--- config.mk ---
export PLATFORM = asap7
export DESIGN_NAME = mem_port_arbiter
export DESIGN_NICKNAME = d
export VERILOG_FILES = /design/src/rtl/mem_port_arbiter.sv
export SDC_FILE = /design/constraint.sdc
export NUM_CORES = 1
export LEC_CHECK = 0
export ABC_AREA = 1
export BUFFER_PORTS_ARGS = -buffer_cell BUFx2_ASAP7_75t_R
export CAP_MARGIN = 0
export CORE_MARGIN = 3
export CORE_UTILIZATION = 55
export CORNER = BC
export DETAILED_ROUTE_END_ITERATION = 6
export GPL_TIMING_DRIVEN = 1
export PLACE_DENSITY = 0.87
export RECOVER_POWER = 25
export SKIP_CTS_REPAIR_TIMING = 1
export SLEW_MARGIN = 20
export SYNTH_ARGS = -nofsm -noshare
export SYNTH_HDL_FRONTEND = slang
export SYNTH_SLANG_ARGS = --single-unit
--- constraint.sdc ---
# times in ps, capacitances in fF
create_clock -name clk -period 440 [get_ports clk]
set_input_delay 110 -clock clk [delete_from_list [all_inputs] [get_ports clk]]
set_output_delay 110 -clock clk [all_outputs]
set_load 0.5 [all_outputs]
--- src/rtl/mem_port_arbiter.sv ---
// Shares one external memory port between instruction fetch and data access.
// Optional watchdog abort enabled by defining MEM_TIMEOUT_EN.
module mem_port_arbiter #(
  parameter int ADDR_W     = 32,
  parameter int DATA_W     = 32,
  parameter int STARVE_MAX = 4,
  parameter int TIMEOUT    = 64
) (
  input  logic              clk,
  input  logic              reset,
  input  logic              if_req,
  input  logic [ADDR_W-1:0] if_addr,
  output logic              if_gnt,
  output logic              if_done,
  output logic [DATA_W-1:0] if_rdata,
  input  logic              d_req,
  input  logic              d_we,
  input  logic [ADDR_W-1:0] d_addr,
  input  logic [DATA_W-1:0] d_wdata,
  output logic              d_gnt,
  output logic              d_done,
  output logic [DATA_W-1:0] d_rdata,
  output logic              mem_valid,
  output logic              mem_rd_wr,
  output logic [ADDR_W-1:0] mem_addr,
  output logic [DATA_W-1:0] mem_wdata,
  input  logic              mem_ready,
  input  logic [DATA_W-1:0] mem_rdata,
  output logic              err
);

  typedef enum logic [1:0] {IDLE, BUSY_I, BUSY_D} state_t;

  localparam logic [3:0] STARVE_LIM = 4'(STARVE_MAX);

  state_t            state, state_n;
  logic [3:0]        starve_cnt, starve_n;
  logic              if_gnt_n, d_gnt_n, if_done_n, d_done_n;
  logic              mem_valid_n, mem_rd_wr_n;
  logic [ADDR_W-1:0] mem_addr_n;
  logic [DATA_W-1:0] mem_wdata_n, if_rdata_n, d_rdata_n, rdata_v;
  logic              grant_if, grant_d, finish;

`ifdef MEM_TIMEOUT_EN
  localparam int             WD_W    = $clog2(TIMEOUT + 1);
  localparam logic [WD_W-1:0] WD_LAST = (WD_W)'(TIMEOUT - 1);
  logic [WD_W-1:0] wd_cnt, wd_n;
  logic            err_n;
`endif

  // Fetch only beats a pending data request once it has been passed over STARVE_MAX times.
  assign grant_if = if_req && (!d_req || starve_cnt == STARVE_LIM);
  assign grant_d  = d_req && !grant_if;

  always_comb begin
    state_n     = state;
    starve_n    = starve_cnt;
    if_gnt_n    = 1'b0;
    d_gnt_n     = 1'b0;
    if_done_n   = 1'b0;
    d_done_n    = 1'b0;
    mem_valid_n = mem_valid;
    mem_rd_wr_n = mem_rd_wr;
    mem_addr_n  = mem_addr;
    mem_wdata_n = mem_wdata;
    if_rdata_n  = if_rdata;
    d_rdata_n   = d_rdata;
    finish      = mem_ready;
    rdata_v     = mem_rdata;
`ifdef MEM_TIMEOUT_EN
    wd_n        = '0;
    err_n       = 1'b0;
    if (!mem_ready && wd_cnt == WD_LAST) begin
      finish  = 1'b1;
      rdata_v = DATA_W'(32'hDEADBEEF);
    end
`endif
    case (state)
      IDLE: begin
        if (grant_if) begin
          state_n     = BUSY_I;
          if_gnt_n    = 1'b1;
          mem_valid_n = 1'b1;
          mem_rd_wr_n = 1'b1;
          mem_addr_n  = if_addr;
          mem_wdata_n = '0;
          starve_n    = '0;
        end else if (grant_d) begin
          state_n     = BUSY_D;
          d_gnt_n     = 1'b1;
          mem_valid_n = 1'b1;
          mem_rd_wr_n = !d_we;
          mem_addr_n  = d_addr;
          mem_wdata_n = d_wdata;
          if (if_req && starve_cnt != STARVE_LIM) starve_n = starve_cnt + 4'd1;
        end
      end
      BUSY_I, BUSY_D: begin
`ifdef MEM_TIMEOUT_EN
        wd_n = wd_cnt + 1'b1;
`endif
        if (finish) begin
          state_n     = IDLE;
          mem_valid_n = 1'b0;
          if (state == BUSY_I) begin
            if_done_n  = 1'b1;
            if_rdata_n = rdata_v;
          end else begin
            d_done_n  = 1'b1;
            // A completed store returns zero; an aborted one still reports the poison word.
            d_rdata_n = (mem_rd_wr || !mem_ready) ? rdata_v : '0;
          end
`ifdef MEM_TIMEOUT_EN
          err_n = !mem_ready;
`endif
        end
      end
      default: state_n = IDLE;
    endcase
  end

  always_ff @(posedge clk) begin
    if (reset) begin
      state      <= IDLE;
      starve_cnt <= '0;
      if_gnt     <= 1'b0;
      d_gnt      <= 1'b0;
      if_done    <= 1'b0;
      d_done     <= 1'b0;
      mem_valid  <= 1'b0;
      mem_rd_wr  <= 1'b1;
      mem_addr   <= '0;
      mem_wdata  <= '0;
      if_rdata   <= '0;
      d_rdata    <= '0;
`ifdef MEM_TIMEOUT_EN
      wd_cnt     <= '0;
      err        <= 1'b0;
`endif
    end else begin
      state      <= state_n;
      starve_cnt <= starve_n;
      if_gnt     <= if_gnt_n;
      d_gnt      <= d_gnt_n;
      if_done    <= if_done_n;
      d_done     <= d_done_n;
      mem_valid  <= mem_valid_n;
      mem_rd_wr  <= mem_rd_wr_n;
      mem_addr   <= mem_addr_n;
      mem_wdata  <= mem_wdata_n;
      if_rdata   <= if_rdata_n;
      d_rdata    <= d_rdata_n;
`ifdef MEM_TIMEOUT_EN
      wd_cnt     <= wd_n;
      err        <= err_n;
`endif
    end
  end

`ifndef MEM_TIMEOUT_EN
  assign err = 1'b0;
`endif

endmodule

-- Yosys cells after proc, flatten, opt, wreduce, memory -nomap -nowiden
Cells that the tools add are included.
- register bits: 140
- bits in latches: 0
- memory bits (writable): 0
- memory bits (read-only): 0
- output and inout bits: 135
- logic and storage cells: 68
- memories kept: 0
- add/sub/neg operators: 1
- multipliers: 0
- divide/modulo/power cells: 0
- $lt $le $gt $ge: 0
- eq/ne operators: 6
- shift operators: 0
- multiplexer cells: 22
- bitwise logic cells: 4
- reductions and logical operators: 23
- operators by type and width (cell ; count):
    32-bit two-way mux ; 5
    4-bit two-way mux ; 3
    3-bit AND reduction ; 4
    1-bit two-way mux ; 9
    2-bit two-way mux ; 3
    2-bit nonzero test ; 3
    3-bit OR reduction ; 2
    4-bit by 1-bit adder with 4-bit output, second input constant ; 1
    4-bit by 3-bit equality test with 1-bit output, second input constant ; 1
    1-bit logical NOT ; 4
    4-bit by 3-bit != test with 1-bit output, second input constant ; 1
    1-bit NOT ; 4
    2-bit case mux with 2 select lines ; 1
    2-bit AND reduction ; 2
    2-bit OR reduction ; 2
    1-bit logical AND ; 3
    3-bit != test, second input constant ; 1
    2-bit by 1-bit equality test with 1-bit output, second input constant ; 1
    2-bit equality test, second input constant ; 1
    2-bit logical NOT ; 1
    1-bit logical OR ; 2
    2-bit != test, second input constant ; 1
    1-bit case mux with 2 select lines ; 1

-- Longest topological paths before layout
Gate-level depths: netlist of the first run.
- word-level depth: 8
- mapped depth: 8

-- Worst setup path after synthesis of the first run
Ideal clock, no wire load.
- kind: input port to flip-flop
- start: input port d_req
- end: register mem_addr[14]
- setup time: 15.3 ps
- arrival time: 212.0 ps
- slack: 212.7 ps
- stages: 7
- path buffers: 2
- cells stage by stage: NOR2x1 -> NOR2x2 -> INVx4 -> BUFx6f -> BUFx3 -> AO21x1 -> AOI21x1
- word-level cells in the longest chain between the ends: 7
- elaborated cells on any way between the ends: 8
- those cells by class: mux: 1; reduce/logical: 7
- ends and longest elaborated chain (element ; line ; source):
    start: declaration ; 16 ; input logic d_req,
    1-bit logical NOT ; 52 ; assign grant_if = if_req && (!d_req || starve_cnt == STARVE_LIM);
    1-bit logical OR ; 52 ;
    1-bit logical AND ; 52 ;
    1-bit logical NOT ; 53 ; assign grant_d = d_req && !grant_if;
    1-bit logical AND ; 53 ;
    2-bit nonzero test (no line) ; - ;
    2-bit AND reduction (no line) ; - ;
    end signal: assignment ; 149 ; mem_addr <= mem_addr_n;
    end: declaration ; 25 ; output logic [ADDR_W-1:0] mem_addr,
Parallel ways exist; a longest one is shown, timed or not.
A chain may end at the register's enable or synchronous reset.

-- Final worst setup path of the first run
- start: register starve_cnt[2]
- end: register mem_wdata[14]
- word-level cells in the longest chain between the ends: 7
- elaborated cells on any way between the ends: 8
- those cells by class: eq/ne: 1; mux: 1; reduce/logical: 6
- ends and longest elaborated chain (element ; line ; source):
    start: declaration ; 37 ; logic [3:0] starve_cnt, starve_n;
    start signal: assignment ; 142 ; starve_cnt <= starve_n;
    4-bit by 3-bit equality test with 1-bit output (*) ; 52 ;
    1-bit logical OR (*) ; 52 ;
    1-bit logical AND (*) ; 52 ;
    1-bit logical NOT ; 53 ;
    1-bit logical AND ; 53 ;
    2-bit nonzero test (no line) ; - ;
    2-bit AND reduction (no line) ; - ;
    end signal: assignment ; 150 ; mem_wdata <= mem_wdata_n;
    end: declaration ; 26 ; output logic [DATA_W-1:0] mem_wdata,
Every way passes the cells marked *; elsewhere a longest branch is shown, timed or not.

==> results of run 1 <==
-- layout make-up --
cell class                      count  share of cell area
Inverter                          146              0.0543
Multi-Input combinational cell    430               0.353
Sequential cell                   140               0.344
Clock buffer                       25              0.0496
Timing Repair Buffer              273               0.168
Tie cell                            1            0.000369
Clock inverter                      7             0.00713
Tap cell                           94              0.0231
-- metrics by stage --
step | area [um^2] | total power (W)
finish | 119 | 0.00143
detailed placement | 112 | 0.000842
global placement | 112 | 0.000840
floorplan | 93.9 | 0.000753
global route | 119 | 0.00147
CTS | 119 | 0.00144
-- routing by layer --
metal  wire length (um)  part of all wire  vias to the layer above
M1                    -                 -                     2904
M4                  584              0.22                      145
M2                  841              0.32                     3682
M3                  973              0.37                      599
M6                    0                 0                        0
M7                    0                 0                        -
M5                  235             0.089                        2
-- Yosys cell counts (all sizes together) --
cell	n
NAND3	1
INV	146
OA211	32
TIELO	1
BUF	55
NAND2	112
AND3	37
NOR2	12
DFFHQN	140
AO21	98
AOI21	102
OA21	1
OAI21	3
AND2	32
-- flip-flops by register name (all words and copies together), names as in the netlist --
register,count
if_gnt,1
if_rdata,32
mem_valid,1
d_rdata,32
d_gnt,1
state,2
mem_rd_wr,1
if_done,1
starve_cnt,4
mem_addr,32
d_done,1
mem_wdata,32
-- worst paths after layout --
path | slack, ps | depth (start not counted) | endpoint
worst max-delay path | 131 | 7 | mem_wdata[14]$_SDFFE_PP0P_
worst min-delay path | 40 | 1 | starve_cnt[3]$_SDFFE_PP0P_
worst max register to register | 131 | 7 | mem_wdata[14]$_SDFFE_PP0P_
worst min register to register | 40 | 1 | starve_cnt[3]$_SDFFE_PP0P_
-- worst register-to-register path: stages, from the launching register on --
cell and delay, ps:
DFFHQNx1_ASAP7_75t_R 44, INVx1_ASAP7_75t_R 17, NAND2x1_ASAP7_75t_R 13, OAI21x1_ASAP7_75t_R 23
NAND2x2_ASAP7_75t_R 11, BUFx2_ASAP7_75t_R 74, NAND2x1_ASAP7_75t_R 110, AOI21x1_ASAP7_75t_R 10
-- logic make-up after synthesis --
family          synth area share
flops                      0.435
simple gates               0.184
compound gates             0.262
buf+inv                    0.118
other cells             0.000466
-- power by group through the flow --
stage / Combinational (W) / Clock, W / Sequential [W]
after floorplan: 0.000181 / 0 / 0.000572
after global placement: 0.000266 / 0 / 0.000574
after detailed placement: 0.000268 / 0 / 0.000575
after CTS: 0.000269 / 0.000607 / 0.000561
after global routing: 0.000284 / 0.000623 / 0.000562
final: 0.000269 / 0.000606 / 0.000560
==> summary.log, run 1 <==
INFO  floorplanning  chipWidth=19.1um
INFO  cells_and_area layout_commonest_cell=BUFx2_ASAP7_75t_R
INFO  logic_synthesis synth_top_area_frac=0.435
INFO  floorplanning  die_y=19.1um
INFO  sta            worst_slack=131ps
INFO  logic_synthesis yosys.area.top_type=DFFHQNx1_ASAP7_75t_R
INFO  place          port-buffer-count=267
INFO  setup_path     worst_setup_path_start_kind=flop
INFO  power_and_ir_drop combPwrFrac=0.187
INFO  sta            setup-violations-final=0
INFO  power_and_ir_drop total_leakage_power=71.2nW
INFO  setup_path     cp_max_fo=65
INFO  cells_and_area most-common-layout-cells=BUFx2_ASAP7_75t_R, INVx1_ASAP7_75t_R, DFFHQNx1_ASAP7_75t_R, NAND2x1_ASAP7_75t_R, AOI21x1_ASAP7_75t_R
INFO  setup_path     critical-path-slowest-cell=BUFx2_ASAP7_75t_R
INFO  flow_run       cap_violations=0
INFO  sta            finalHoldViolCount=0
INFO  min_path       timing.hold.worst.start=starve_cnt[3]$_SDFFE_PP0P_
INFO  cells_and_area multi_input_area=41.9um^2
INFO  setup_path     path_delay_family=buffers and inverters
INFO  setup_path     crit_chain=INVx1 -> NAND2x1 -> OAI21x1 -> NAND2x2 -> BUFx2 -> NAND2x1 -> AOI21x1
INFO  sta            finalMaxSlewViolations=35
INFO  global_route   grtUsagem4=0.0910
INFO  sta            max_slew_margin=-0.0495
INFO  setup_path     worst_path_most_repeated_cell=NAND2x1_ASAP7_75t_R
INFO  drt            total_vias_in_the_final_route=7332
INFO  setup_path     setup.worst_path.class=reg2reg
INFO  sta            timing_worst_slew_pin_value=336ps
INFO  status         failing_checks=max-slew violations
INFO  logic_synthesis synth_warnings=1
INFO  drt            route.detailed.wl_per_inst=2.36um
INFO  logic_synthesis syn-num-nets=906
INFO  floorplanning  placementRows=47
INFO  global_route   grt_overflow_total=0
INFO  cells_and_area fin_cells=1116
INFO  setup_path     worst-endpoint-arrival=364ps
INFO  cells_and_area post_route_cells_drive_above_1_share=0.368
INFO  place          detailedPlace.worstSlack=122ps
INFO  place          place.detailed.instances=1084
INFO  drt            drc=0
INFO  clock_network  clock_sink_count=140
INFO  power_and_ir_drop cellInternalPower=0.00106W
INFO  power_and_ir_drop p_sw=0.000371W
INFO  power_and_ir_drop power.ir.vdd_worst=4.55mV
INFO  sta            tns=0ps
INFO  setup_path     r2r-start=starve_cnt[2]$_SDFFE_PP0P_
INFO  global_route   grt_busiest_layer=M2
INFO  power_and_ir_drop share_clk_of_total_power=0.422
INFO  place          post-dp-hpwl=2070um
INFO  logic_synthesis yosys-top-cells-area=DFFHQNx1_ASAP7_75t_R, AOI21x1_ASAP7_75t_R, NAND2x1_ASAP7_75t_R
INFO  cells_and_area finalCoreUtilization=0.719
INFO  cells_and_area final.fill_count=833
INFO  global_route   use_m3=0.131
INFO  logic_synthesis syn_area_per_cell=0.122um^2
INFO  cells_and_area finalNetCount=1143
INFO  power_and_ir_drop swShare=0.258
INFO  logic_synthesis yosys.cell_types.count=20
INFO  global_route   number_of_global_route_vias_before_repair=6870
INFO  clock_network  insertion_delay=64ps
INFO  status         run_status=finished, violations left
INFO  setup_path     worst_setup_path_end_kind=flop
INFO  global_route   grt_start_max_net_pins=97
INFO  floorplanning  floorplan.initialDensity=0.569
INFO  sta            final_period_demand_of_the_worst_path=309ps
INFO  logic_synthesis yosysSeqAreaShare=0.435
INFO  logic_synthesis synth_cells=772
INFO  clock_network  clk_transition_reported_paths=12ps
INFO  setup_path     critical_path_required=495ps
INFO  setup_path     critical_path.max_stage_delay=73ps
INFO  logic_synthesis synth_seq_cells=140
INFO  clock_network  clock_tree.buffer_depth=2
INFO  clock_network  clock-root-buffer=BUFx4_ASAP7_75t_R
INFO  floorplanning  num_io_pins=269
INFO  global_route   grtUsagem2=0.160
INFO  sta            timing.final.crit_share=0.702
INFO  floorplanning  fp.dieArea=364um^2
INFO  cells_and_area antenna_cells=0
INFO  clock_network  total_cts_buffers=17
INFO  floorplanning  placeableCoreArea=165um^2
INFO  min_path       timing.hold.worst.class=reg2reg
INFO  cells_and_area ff_latch_area=40.8um^2
INFO  setup_path     critPathBufInv=2
INFO  sta            hold-worst-slack=39.9ps
INFO  power_and_ir_drop power.density_cell_area=12100nW/um^2
INFO  drt            firstDrtPassIters=4
INFO  cells_and_area area_growth=26.4%
INFO  drt            via_per_inst=6.57
INFO  sta            clock.fmax=3240MHz
INFO  place          place_congestion=0.560
INFO  global_route   groute.usage.overall=0.0855
INFO  global_route   grt_pass1_wl=3850um
INFO  drt            detail_route.wirelength=2640um
INFO  setup_path     worstSetupStartpoint=starve_cnt[2]$_SDFFE_PP0P_
INFO  logic_synthesis syn_area=93.9um^2
INFO  sta            worst_clock_skew=6.35ps
INFO  clock_network  tritoncts=done
INFO  sta            grt_setup_unrepaired=false
INFO  drt            drtAntennaViolNets=0
INFO  drt            detailed_route_iter0_violations=195
INFO  clock_network  number_of_h_tree_levels=4
INFO  power_and_ir_drop p_seq_frac=0.390
(Power assumes the default switching activity.)
==> run 2: changes to the inputs <==
--- a/config.mk
+++ b/config.mk
@@ -5,15 +5,15 @@
 export SDC_FILE = /design/constraint.sdc
 export NUM_CORES = 1
 export LEC_CHECK = 0
-export ABC_AREA = 1
+export ABC_AREA = 0
 export BUFFER_PORTS_ARGS = -buffer_cell BUFx2_ASAP7_75t_R
 export CAP_MARGIN = 0
 export CORE_MARGIN = 3
-export CORE_UTILIZATION = 55
+export CORE_UTILIZATION = 51
 export CORNER = BC
 export DETAILED_ROUTE_END_ITERATION = 6
 export GPL_TIMING_DRIVEN = 1
-export PLACE_DENSITY = 0.87
+export PLACE_DENSITY = 0.82
 export RECOVER_POWER = 25
 export SKIP_CTS_REPAIR_TIMING = 1
 export SLEW_MARGIN = 20
==> constraint.sdc (replaced) <==
# times in ps, capacitances in fF
create_clock -name clk -period 320 [get_ports clk]
set_input_delay 80 -clock clk [delete_from_list [all_inputs] [get_ports clk]]
set_output_delay 80 -clock clk [all_outputs]
set_load 0.5 [all_outputs]
==> run 2 against run 1 <==
  * The flow now finishes without violations
  * Cell count fell by 4.9%
  * Die area rose by 3.3%
  * Global-route usage barely moved
  * Critical endpoint is now mem_rd_wr
  * Critical path type is now reg2out
==> summary.log, run 2 <==
INFO  setup_path     worst_setup_path_start_kind=flop
INFO  clock_network  total_cts_buffers=17
INFO  setup_path     reg2reg_slack=82ps
INFO  min_path       holdPathStages=2
INFO  drt            detailed_route_iter0_violations=205
INFO  setup_path     setup.worst_path.class=reg2out
INFO  drt            total_vias_in_the_final_route=7682
INFO  cells_and_area most-common-layout-cells=BUFx2_ASAP7_75t_R, INVx1_ASAP7_75t_R, DFFHQNx1_ASAP7_75t_R, OR3x1_ASAP7_75t_R, AO32x1_ASAP7_75t_R
INFO  sta            timing.final.crit_share=0.762
INFO  drt            drtAntennaViolNets=0
INFO  place          port-buffer-count=267
INFO  sta            timing_worst_slew_pin_value=174ps
INFO  clock_network  number_of_h_tree_levels=4
INFO  cells_and_area area_growth=27.5%
INFO  floorplanning  placeableCoreArea=173um^2
INFO  cells_and_area final.fill_count=937
INFO  min_path       timing.hold.worst.class=in2reg
INFO  setup_path     critical_path.max_stage_delay=38ps
INFO  logic_synthesis yosys-top-cells-area=DFFHQNx1_ASAP7_75t_R, AO32x1_ASAP7_75t_R, INVx1_ASAP7_75t_R
INFO  logic_synthesis synth-async-reset-ratio=0
INFO  setup_path     worst-endpoint-arrival=164ps
INFO  global_route   grt_pass1_wl=3960um
INFO  floorplanning  floorplan.initialDensity=0.528
INFO  setup_path     crit_chain=INVx1 -> BUFx3 -> BUFx2
INFO  logic_synthesis yosys.cell_types.count=26
INFO  setup_path     critical-path-slowest-cell=DFFHQNx1_ASAP7_75t_R
INFO  setup_path     critPathBufInv=3
INFO  power_and_ir_drop total_leakage_power=75.4nW
INFO  drt            drc=0
INFO  setup_path     worst-r2r-cell-count=4
INFO  cells_and_area post_route_cells_drive_above_1_share=0.502
INFO  cells_and_area antenna_cells=0
INFO  sta            hold-worst-slack=32.2ps
INFO  clock_network  clock-root-buffer=BUFx4_ASAP7_75t_R
INFO  flow_run       cap_violations=0
INFO  logic_synthesis synth_top_area_frac=0.447
INFO  logic_synthesis synth_seq_cells=140
INFO  sta            max_slew_margin=0.455
INFO  clock_network  clock_tree.buffer_depth=2
INFO  drt            via_per_inst=7.24
INFO  logic_synthesis yosysSeqAreaShare=0.447
INFO  power_and_ir_drop power.density_cell_area=16300nW/um^2
INFO  min_path       worstHoldEndpoint=mem_valid$_SDFFE_PP0P_
INFO  setup_path     cp_max_fo=33
INFO  place          post-dp-hpwl=2110um
INFO  setup_path     path_delay_family=buffers and inverters
INFO  logic_synthesis synth_top_cells_by_count=INVx1_ASAP7_75t_R, DFFHQNx1_ASAP7_75t_R, OR3x1_ASAP7_75t_R
INFO  clock_network  insertion_delay=61ps
INFO  sta            grt_setup_unrepaired=false
INFO  clock_network  clk_transition_reported_paths=11ps
INFO  setup_path     critical_path_required=240ps
INFO  setup_path     worst_setup_path_end_kind=primary output
INFO  cells_and_area fin_cells=1061
INFO  min_path       timing.hold.worst.start=reset
INFO  floorplanning  num_io_pins=269
INFO  floorplanning  placementRows=48
INFO  drt            firstDrtPassIters=4
INFO  logic_synthesis ys.flop_type=DFFHQNx1_ASAP7_75t_R
INFO  sta            worst_clock_skew=4.15ps
INFO  place          place.detailed.instances=1029
INFO  logic_synthesis syn_area_per_cell=0.127um^2
INFO  setup_path     regToRegEndpoint=mem_wdata[23]$_SDFFE_PP0P_
INFO  place          place_congestion=0.564
INFO  logic_synthesis synth_warnings=1
INFO  sta            setup-violations-final=0
INFO  logic_synthesis syn-num-nets=853
INFO  setup_path     r2r-start=state[0]$_SDFFE_PP0P_
INFO  status         run_status=finished, final reports clean
INFO  logic_synthesis yosys.area.top_type=DFFHQNx1_ASAP7_75t_R
INFO  floorplanning  chipWidth=19.4um
INFO  global_route   groute.usage.overall=0.0852
INFO  global_route   grt_start_max_net_pins=68
INFO  global_route   grt_overflow_total=0
INFO  sta            tns=0ps
INFO  logic_synthesis synth_most_common_cell=INVx1_ASAP7_75t_R
INFO  logic_synthesis syn_area=91.3um^2
INFO  cells_and_area ff_latch_area=40.8um^2
INFO  drt            route.detailed.wl_per_inst=2.62um
INFO  drt            detail_route.wirelength=2780um
INFO  cells_and_area layout_commonest_cell=BUFx2_ASAP7_75t_R
INFO  power_and_ir_drop power.ir.vdd_worst=5.73mV
INFO  sta            finalMaxSlewViolations=0
INFO  sta            clock.fmax=4100MHz
INFO  cells_and_area finalNetCount=1086
INFO  clock_network  clock_sink_count=140
INFO  floorplanning  fp.dieArea=376um^2
INFO  clock_network  tritoncts=done
INFO  sta            finalHoldViolCount=0
INFO  cells_and_area multi_input_area=38.7um^2
INFO  floorplanning  die_y=19.4um
INFO  global_route   number_of_global_route_vias_before_repair=7020
INFO  sta            final_period_demand_of_the_worst_path=244ps
INFO  logic_synthesis synth_cells=719
-- run 2: worst max-delay path by stage --
stage                                 from                   endpoint  slack (ps)  depth (start not counted)
floorplan                           if_req  mem_addr[10]$_SDFFE_PP0P_         101                          7
global placement                     d_req  mem_addr[30]$_SDFFE_PP0P_          76                          5
detailed placement                   d_req  mem_addr[16]$_SDFFE_PP0P_          76                          5
CTS                 mem_rd_wr$_SDFFE_PP1P_                  mem_rd_wr          75                          3
global route        mem_rd_wr$_SDFFE_PP1P_                  mem_rd_wr          67                          3
finish              mem_rd_wr$_SDFFE_PP1P_                  mem_rd_wr          76                          3
-- run 2: power by group --
part | internal, W | switching, W
clock | 0.000545 | 0.000286
sequential | 0.000730 | 0.0000153
combinational | 0.000170 | 0.000150
total | 0.00144 | 0.000451
-- run 2: area by class of cell --
type                            count  area share
Tap cell                           96      0.0240
Clock inverter                      6     0.00876
Tie cell                            1    0.000376
Multi-Input combinational cell    367       0.332
Sequential cell                   140       0.351
Timing Repair Buffer              281       0.179
Clock buffer                       26      0.0512
Inverter                          144      0.0542
-- run 2: through the flow --
step | util | instance area, um^2 | power (W) | worst slack, ps
floorplan | - | 91.3 | 0.000980 | 101
global route | 0.674 | 116 | 0.00194 | 66.9
global placement | 0.634 | 110 | 0.00108 | 75.8
CTS | 0.674 | 117 | 0.00191 | 75.2
detailed placement | 0.634 | 110 | 0.00109 | 75.6
finish | 0.674 | 116 | 0.00190 | 76.2
-- run 2: kinds of logic after synthesis --
kind of cell,Yosys count,synth area share
other cells,1,0.000479
compound gates,175,0.227
buf+inv,211,0.129
flops,140,0.447
simple gates,192,0.197
-- run 2: per-layer routing --
layer  track usage  wire [um]
M6               0          0
M4          0.0767        547
M2           0.152        826
M5          0.0588        325
M3           0.140       1080
M7               0          0
